==> src/rtl/ffo_scheduler_if.sv <==
// Handshake bundle for ffo_scheduler: start/request load, grant offer, pass status.
// The abort input exists only when FFO_SCHED_ABORT_EN is defined.
interface ffo_scheduler_if #(
    parameter int N = 32
);
    localparam int W = $clog2(N);

    logic         start;
    logic [0:N-1] req_vec;
    logic         grant_valid;
    logic         grant_ready;
    logic [0:W-1] grant_idx;
    logic         busy;
    logic         done;
    logic [0:W]   grant_count;
`ifdef FFO_SCHED_ABORT_EN
    logic         abort;

    modport master (
        output start, req_vec, grant_ready, abort,
        input  grant_valid, grant_idx, busy, done, grant_count
    );

    modport slave (
        input  start, req_vec, grant_ready, abort,
        output grant_valid, grant_idx, busy, done, grant_count
    );
`else
    modport master (
        output start, req_vec, grant_ready,
        input  grant_valid, grant_idx, busy, done, grant_count
    );

    modport slave (
        input  start, req_vec, grant_ready,
        output grant_valid, grant_idx, busy, done, grant_count
    );
`endif
endinterface

==> src/rtl/ffo_scheduler.sv <==
// Find-first-one grant scheduler: issues one index per cycle, leftmost first.
// Optional abort input enabled by defining FFO_SCHED_ABORT_EN.
module ffo_scheduler #(
    parameter int N = 32
) (
    input  logic        clk,
    input  logic        reset,
    ffo_scheduler_if.slave bus
);
    localparam int W = $clog2(N);

    typedef enum logic [1:0] {
        IDLE,
        ISSUE,
        DONE
    } state_t;

    state_t       state_q, state_d;
    logic [0:N-1] pend_q, pend_d;
    logic [0:W]   cnt_q, cnt_d;
    logic [W-1:0] ffo;
    logic         hs;
    logic         abort_w;

`ifdef FFO_SCHED_ABORT_EN
    assign abort_w = bus.abort;
`else
    assign abort_w = 1'b0;
`endif

    assign hs = (state_q == ISSUE) && bus.grant_ready;

    // Leftmost pending bit; downward scan lets the lowest index win.
    always_comb begin
        ffo = '0;
        for (int i = N - 1; i >= 0; i--) begin
            if (pend_q[i]) ffo = i[W-1:0];
        end
    end

    // Next-state, pending and grant-count update.
    always_comb begin
        state_d = state_q;
        pend_d  = pend_q;
        cnt_d   = cnt_q;
        unique case (state_q)
            IDLE: begin
                if (bus.start) begin
                    pend_d  = bus.req_vec;
                    cnt_d   = '0;
                    state_d = (|bus.req_vec) ? ISSUE : DONE;
                end
            end
            ISSUE: begin
                if (abort_w) begin
                    pend_d  = '0;
                    state_d = DONE;
                end else if (hs) begin
                    pend_d[ffo] = 1'b0;
                    cnt_d       = cnt_q + 1'b1;
                    if (pend_d == '0) state_d = DONE;
                end
            end
            DONE: begin
                state_d = IDLE;
            end
            default: begin
                state_d = IDLE;
            end
        endcase
    end

    // State registers with synchronous reset taking priority.
    always_ff @(posedge clk) begin
        if (reset) begin
            state_q <= IDLE;
            pend_q  <= '0;
            cnt_q   <= '0;
        end else begin
            state_q <= state_d;
            pend_q  <= pend_d;
            cnt_q   <= cnt_d;
        end
    end

    assign bus.grant_valid = (state_q == ISSUE);
    assign bus.grant_idx   = ffo;
    assign bus.busy        = (state_q != IDLE);
    assign bus.done        = (state_q == DONE);
    assign bus.grant_count = cnt_q;
endmodule

==> src/flat_wrapper.sv <==
// flat-port wrapper written by rule: the top's interface ports become plain ports
module ffo_scheduler_flat 
#(
    parameter int N = 32
)
  (clk, reset, bus_start, bus_req_vec, bus_grant_ready, bus_grant_valid, bus_grant_idx, bus_busy, bus_done, bus_grant_count);
  ffo_scheduler_if #(.N(N)) bus_i ();
  input  logic clk;
  input  logic reset;
  input wire logic [$bits(bus_i.start)-1:0] bus_start;
  input wire logic [$bits(bus_i.req_vec)-1:0] bus_req_vec;
  input wire logic [$bits(bus_i.grant_ready)-1:0] bus_grant_ready;
  output wire logic [$bits(bus_i.grant_valid)-1:0] bus_grant_valid;
  output wire logic [$bits(bus_i.grant_idx)-1:0] bus_grant_idx;
  output wire logic [$bits(bus_i.busy)-1:0] bus_busy;
  output wire logic [$bits(bus_i.done)-1:0] bus_done;
  output wire logic [$bits(bus_i.grant_count)-1:0] bus_grant_count;
  assign bus_i.start = bus_start;
  assign bus_i.req_vec = bus_req_vec;
  assign bus_i.grant_ready = bus_grant_ready;
  assign bus_grant_valid = bus_i.grant_valid;
  assign bus_grant_idx = bus_i.grant_idx;
  assign bus_busy = bus_i.busy;
  assign bus_done = bus_i.done;
  assign bus_grant_count = bus_i.grant_count;
  ffo_scheduler #(.N(N)) u_core (.clk(clk), .reset(reset), .bus(bus_i));
endmodule
==> config.mk <==
export PLATFORM = ihp-sg13g2
export DESIGN_NAME = ffo_scheduler_flat
export DESIGN_NICKNAME = d
export VERILOG_FILES = /design/src/rtl/ffo_scheduler_if.sv /design/src/rtl/ffo_scheduler.sv /design/src/flat_wrapper.sv
export SDC_FILE = /design/constraint.sdc
export NUM_CORES = 1
export LEC_CHECK = 0
export ABC_AREA = 1
export BUFFER_PORTS_ARGS = -buffer_cell sg13g2_buf_2
export CORE_ASPECT_RATIO = 0.7
export CORE_MARGIN = 25
export CORE_UTILIZATION = 38
export CTS_BUF_LIST = sg13g2_buf_4 sg13g2_buf_8 sg13g2_buf_16
export DETAILED_ROUTE_END_ITERATION = 8
export GPL_ROUTABILITY_DRIVEN = 0
export PLACE_DENSITY = 0.61
export SLEW_MARGIN = 10
export SYNTH_ARGS = -nofsm -noshare
export SYNTH_HDL_FRONTEND = slang
export SYNTH_SLANG_ARGS = --single-unit
==> constraint.sdc <==
create_clock -name clk -period 6.15 [get_ports clk]
set_input_delay 0.3075 -clock clk [delete_from_list [all_inputs] [get_ports clk]]
set_output_delay 0.3075 -clock clk [all_outputs]
set_load 0.005 [all_outputs]
==> flow_summary.yaml, run 1 <==
synthesis:
  ys_warn_count: 1
  synth_cell_types: 26
  syn-cell-area_um2: 5470
  syn_avg_cell_area_um2: 12.1
  yosysSeqAreaShare_pct: 35.8
  yosysTopAreaCell: "dfrbpq_1"
  netlist_instances: 453
  synth_top_cell_area_share_pct: 35.8
  synth_flop_cell: "dfrbpq_1"
  synth_seq_cells: 40
  ys_top_cells_by_area: "dfrbpq_1 (36%), a21oi_1 (12%), nand2_2 (8.8%)"
worst_setup_path:
  critPathSlowestCell: "nand3_1"
  r2r_end: "u_core.state_q[0]"
  timing.rr.start: "u_core.pend_q[28]"
  crit_arrival_ns: 2.71
  crit_fanout: 7
  cp_num_buf_inv: 2
  path_class: "reg2reg"
  crit_family: "simple AND/OR/NAND/NOR gates"
  start_kind: "flop"
  critPathMostFrequentCell: "nand3_1"
  rr_worst_depth: 28
  slowest_delay_ns: 0.34
  cp-end-kind: "flop"
  reg2reg_slack_ns: 3.48
  required_ns: 6.19
floorplan:
  die_h_um: 150
  die_x_um: 193
  fp-row-count: 26
  core-area_um2: 14000
  fp.dieArea_um2: 29100
  tap-cell-count: 0
  io_pins: 50
  initial_core_util_pct: 39.0
sta:
  max_freq_mhz: 375
  period_share_pct: 43.4
  setup_tns_ns: 0
  finalMaxSlewViolations: 0
  fin_hold_ws_ns: 0.279
  hold_viol: 0
  setup_viol: 0
  tightest_slew_ns: 0.387
  relSlewSlack_pct: 84.6
  rsz0062_at_grt: "false"
  period_minus_slack_ns: 2.67
  skew_ns: 0.00422
  drv_fanout: 0
power_and_ir_drop:
  clkPwrFrac_pct: 21.7
  power_frac_seq_pct: 49.0
  p_total_uw: 808
  cellLeakagePower_nw: 491
  peakVddDrop_uv: 1820
  sw_frac_of_total_pct: 29.6
  internal-power_uw: 568
  power_density_nw_per_um2: 125
  power_frac_comb_pct: 29.3
  p_sw_uw: 239
global_routing:
  grt_overflow: 0
  grt_start_max_net_pins: 9
  grt_usage_pct: 6.29
  antenna_found_initial: 0
  first_global_vias: 3316
  grt_pass1_wl_um: 20500
drt:
  drt-vias-per-instance: 5.87
  wl_metal4_um: 493
  via_count: 3278
  drt_first_iter_violations: 220
  wl_metal2_um: 6140
  drc: 0
  detail_route.wl_per_cell_um: 23.7
  dr_wl_metal3_um: 6530
  firstDrtPassIters: 4
  final_antenna_net_count: 0
  drt-total-wl_um: 13200
worst_hold_path:
  worstHoldEndpoint: "u_core.bus.grant_count[0]"
  hold_start: "reset"
  hold_path_class: "in2reg"
  whs_path_depth: 2
placed_design:
  portBuffers: 49
  dpl.hpwl_um: 11300
clocking:
  cts_tree: "built"
  cts_buffers: 9
  cts_hold_buf: 0
  path_clk_slew_ns: 0.03
  htreeDepth: 3
  postCtsSetupRepairBufs: 0
  cts_sinks: 40
  cts_root_buffer: "buf_8"
  ctsResizeCount: 0
  clock_latency_ns: 0.17
  clockBufferDepth: 2
outcome:
  status: "finished clean"
layout:
  final_cell_mix: "a21oi_1 (73), nand2_1 (63), inv_1 (58)"
  final_nets: 596
  drive_gt1_share_pct: 20.8
  fillers: 908
  mostFrequentLayoutCell: "a21oi_1"
  area_growth_pct: 18.1
  insertedDiodeCount: 0
run:
  cap_violations: 0
-- worst max path at each step --
stage,cells after the start,end,slack [ns],from
after detailed placement,28,u_core.state_q[0],3.57,u_core.pend_q[28]
after CTS,28,u_core.state_q[0],3.54,u_core.pend_q[28]
after global placement,44,u_core.state_q[0],3.57,u_core.pend_q[30]
final,28,u_core.state_q[0],3.48,u_core.pend_q[28]
after global routing,27,u_core.state_q[1],3.29,u_core.pend_q[28]
after floorplan,43,u_core.state_q[0],4.02,u_core.pend_q[30]
-- layer usage --
| metal | track usage, % | part of all wire [%] |
|---|---|---|
| Metal5 | 0 | 0.21 |
| Metal2 | 13.9 | 47 |
| Metal4 | 0.142 | 3.7 |
| Metal3 | 11.3 | 50 |
-- power by group through the flow --
| stage | clock network [mW] | registers, mW | logic [mW] |
|---|---|---|---|
| after floorplan | 0 | 0.393 | 0.168 |
| after global placement | 0 | 0.398 | 0.234 |
| after detailed placement | 0 | 0.398 | 0.235 |
| after CTS | 0.181 | 0.395 | 0.236 |
| after global routing | 0.193 | 0.398 | 0.265 |
| final | 0.175 | 0.395 | 0.237 |
-- worst register-to-register path: cells and delay by family (launching register included) --
kind            cells  stage delay (ns)
buf+inv             2             0.10
simple gates       23             1.85
compound gates      3             0.39
flops               1             0.20
-- cells in the mapped netlist, types with 2 or more instances --
cell and count:
a21oi_1 73, nand2_1 63, inv_1 58, o21ai_1 49, nand2_2 44, dfrbpq_1 40
nor2_1 29, nand3_1 23, buf_1 16, nor4_1 13, nand4_1 9, nor2_2 6
nor3_1 6, inv_2 5, nor2b_1 4, a22oi_1 2, and3_1 2, buf_2 2
nor2b_2 2
-- registers in the layout, summed over array words and instances, names as in the netlist --
name	cells
u_core.bus.grant_count	6
u_core.pend_q	32
u_core.state_q	2
-- through the flow --
stage | util [%] | setup slack (ns) | instances | cell area, um2
2_1_floorplan | - | 4.02 | 492 | 5750
3_3_place_gp | 44.5 | 3.57 | 549 | 6240
3_5_place_dp | 44.5 | 3.57 | 549 | 6240
4_1_cts | 46.1 | 3.54 | 558 | 6450
5_1_grt | 46.1 | 3.29 | 558 | 6450
6_report | 46.1 | 3.48 | 558 | 6450
-- cell type report --
type / count / area [um2] / share of cell area, %
inverters: 63 / 352 / 5.45
tie cells: 40 / 290 / 4.50
clock buffers: 9 / 212 / 3.29
flip-flops and latches: 40 / 1960 / 30.4
repair buffers: 76 / 640 / 9.92
multi-input cells: 330 / 3000 / 46.5
-- kinds of logic after synthesis --
family	Yosys count	share of synthesized area, %
DFF	40	35.8
and+or+nand+nor	206	34.2
other	1	0.133
AOI/OAI and AO/OA	124	20.6
buffers and inverters	82	9.16
(Power assumes the default switching activity.)
==> inputs of run 2 (changes only) <==
Settings changed: PLACE_DENSITY 0.61 to 0.63.
Clock period 6.15 ns to 2.37 ns, I/O delays scaled along.
==> run 2 against run 1 <==
  * The flow now finishes with violations (negative setup slack)
  * Global-route usage increased by 0.39 points
  * Combinational power increased to 3.1 times the previous value
  * Clock-buffer cell count unchanged
  * Worst hold slack worse by 0.19 ns
  * Critical path depth grew 16
  * Critical path type unchanged
  * Highest routed layer is now Metal4
==> flow_summary.yaml, run 2 (synthesis gave the netlist of run 1 again) <==
clocking:
  cts_buffers: 9
  clock_latency_ns: 0.18
  cts_tree: "built"
  path_clk_slew_ns: 0.03
  cts_hold_buf: 0
  clockBufferDepth: 2
  cts_sinks: 40
  htreeDepth: 3
  cts_root_buffer: "buf_8"
sta:
  period_minus_slack_ns: 2.42
  period_share_pct: 102
  finalMaxSlewViolations: 0
  fin_hold_ws_ns: 0.0914
  hold_viol: 0
  drv_fanout: 0
  max_freq_mhz: 413
  rsz0062_at_grt: "true"
  tightest_slew_ns: 0.374
  fin_ws_ns: -0.0540
  setup_viol: 3
  relSlewSlack_pct: 85.1
  skew_ns: 0.00757
global_routing:
  grt_use_metal2_pct: 15.3
  first_global_vias: 3495
  grt-busiest-layer: "Metal2"
  grt_usage_pct: 6.68
  antenna_found_initial: 0
  groute.layer.metal4.usage_pct: 0
  grt_use_metal3_pct: 11.7
  grt_overflow: 0
  grt_start_max_net_pins: 9
  grt_pass1_wl_um: 21800
layout:
  insertedDiodeCount: 0
  fillers: 898
  max_flop_register: "u_core.pend_q"
  fin_cells: 609
  largest_reg_flops: 32
  mostFrequentLayoutCell: "a21oi_1"
  area_growth_pct: 27.1
  final_nets: 647
  final_cell_mix: "a21oi_1 (68), buf_1 (65), inv_1 (58), buf_2 (58), nand2_1 (56)"
  final_core_util_pct: 49.6
  drive_gt1_share_pct: 24.1
worst_setup_path:
  crit_family: "simple AND/OR/NAND/NOR gates"
  reg2reg_slack_ns: -0.05
  start_kind: "flop"
  r2r_end: "u_core.state_q[0]"
  cp-end-kind: "flop"
  crit_arrival_ns: 2.47
  slowest_delay_ns: 0.19
  crit_fanout: 8
  rr_worst_depth: 44
  timing.rr.start: "u_core.pend_q[30]"
  required_ns: 2.42
  critPathSlowestCell: "dfrbpq_2"
  cp_num_buf_inv: 2
  critPathMostFrequentCell: "nand2_2"
  path_class: "reg2reg"
floorplan:
  die_h_um: 150
  tap-cell-count: 0
  core-area_um2: 14000
  die_x_um: 193
  fp.dieArea_um2: 29100
  fp-row-count: 26
  initial_core_util_pct: 39.0
  io_pins: 50
drt:
  detail_route.wl_per_cell_um: 23.0
  drc: 0
  drt_first_iter_violations: 167
  drt-total-wl_um: 14000
  firstDrtPassIters: 4
  via_count: 3423
  drt-vias-per-instance: 5.62
  final_antenna_net_count: 0
worst_hold_path:
  whs_path_depth: 2
  hold_start: "reset"
  hold_path_class: "in2reg"
  worstHoldEndpoint: "u_core.bus.grant_count[0]"
power_and_ir_drop:
  p_total_mw: 2.23
  cellLeakagePower_nw: 463
  peakVddDrop_uv: 5360
  power_density_nw_per_um2: 320
run:
  cap_violations: 0
placed_design:
  place_ws_ns: -0.0820
  portBuffers: 49
  dpl.hpwl_um: 11600
  placedCellCount: 585
outcome:
  violations: "negative setup slack"
  status: "complete, but fails checks"
==> run 2: changes by cell type in the layout (fill, tap and decap cells not counted), sizes merged <==
cell	previous run	this run
buf	85	136
==> run 2: report_power, final <==
| part | internal, mW | switching (mW) |
|---|---|---|
| combinational | 0.282 | 0.446 |
| clock | 0.279 | 0.191 |
| sequential | 0.989 | 0.0390 |
==> run 2: how the worst max path moves through the flow <==
| stage | end | slack (ns) | depth (start not counted) | startpoint |
|---|---|---|---|---|
| after floorplan | u_core.state_q[0] | 0.24 | 43 | u_core.pend_q[30] |
| after global placement | u_core.state_q[0] | -0.07 | 29 | u_core.pend_q[31] |
| after detailed placement | u_core.state_q[0] | -0.08 | 29 | u_core.pend_q[31] |
| after CTS | u_core.state_q[0] | -0.02 | 44 | u_core.pend_q[30] |
| after global routing | u_core.state_q[0] | -0.25 | 30 | u_core.pend_q[29] |
| final | u_core.state_q[0] | -0.05 | 44 | u_core.pend_q[30] |
==> run 2: what timing repair did <==
action	4_1_cts	5_1_grt
endpoints found under the setup margin	2	9
gates resized for setup	11	21
pin swaps	11	12
setup buffers	14	8
==> run 2: layout make-up <==
cell class | instances | area [um2] | share of cell area (%)
sequential | 40 | 1970 | 28.3
timing repair buffer | 127 | 1070 | 15.3
tie | 40 | 290 | 4.18
multi-input combinational | 330 | 3060 | 44.1
clock buffer | 9 | 212 | 3.05
inverter | 63 | 356 | 5.12
==> run 2: stage by stage <==
step                      instance area [um2]  TNS (ns)
after detailed placement                 6520    -0.161
final                                    6950    -0.108
after CTS                                6860   -0.0427
after global placement                   6520    -0.128
after floorplan                          5750         0
after global routing                     6950    -0.882
==> run 2: metal layers <==
metal	wire (um)	share of wire, %
Metal2	6840	49
Metal3	6750	48
Metal4	428	3.1
Metal5	0	0
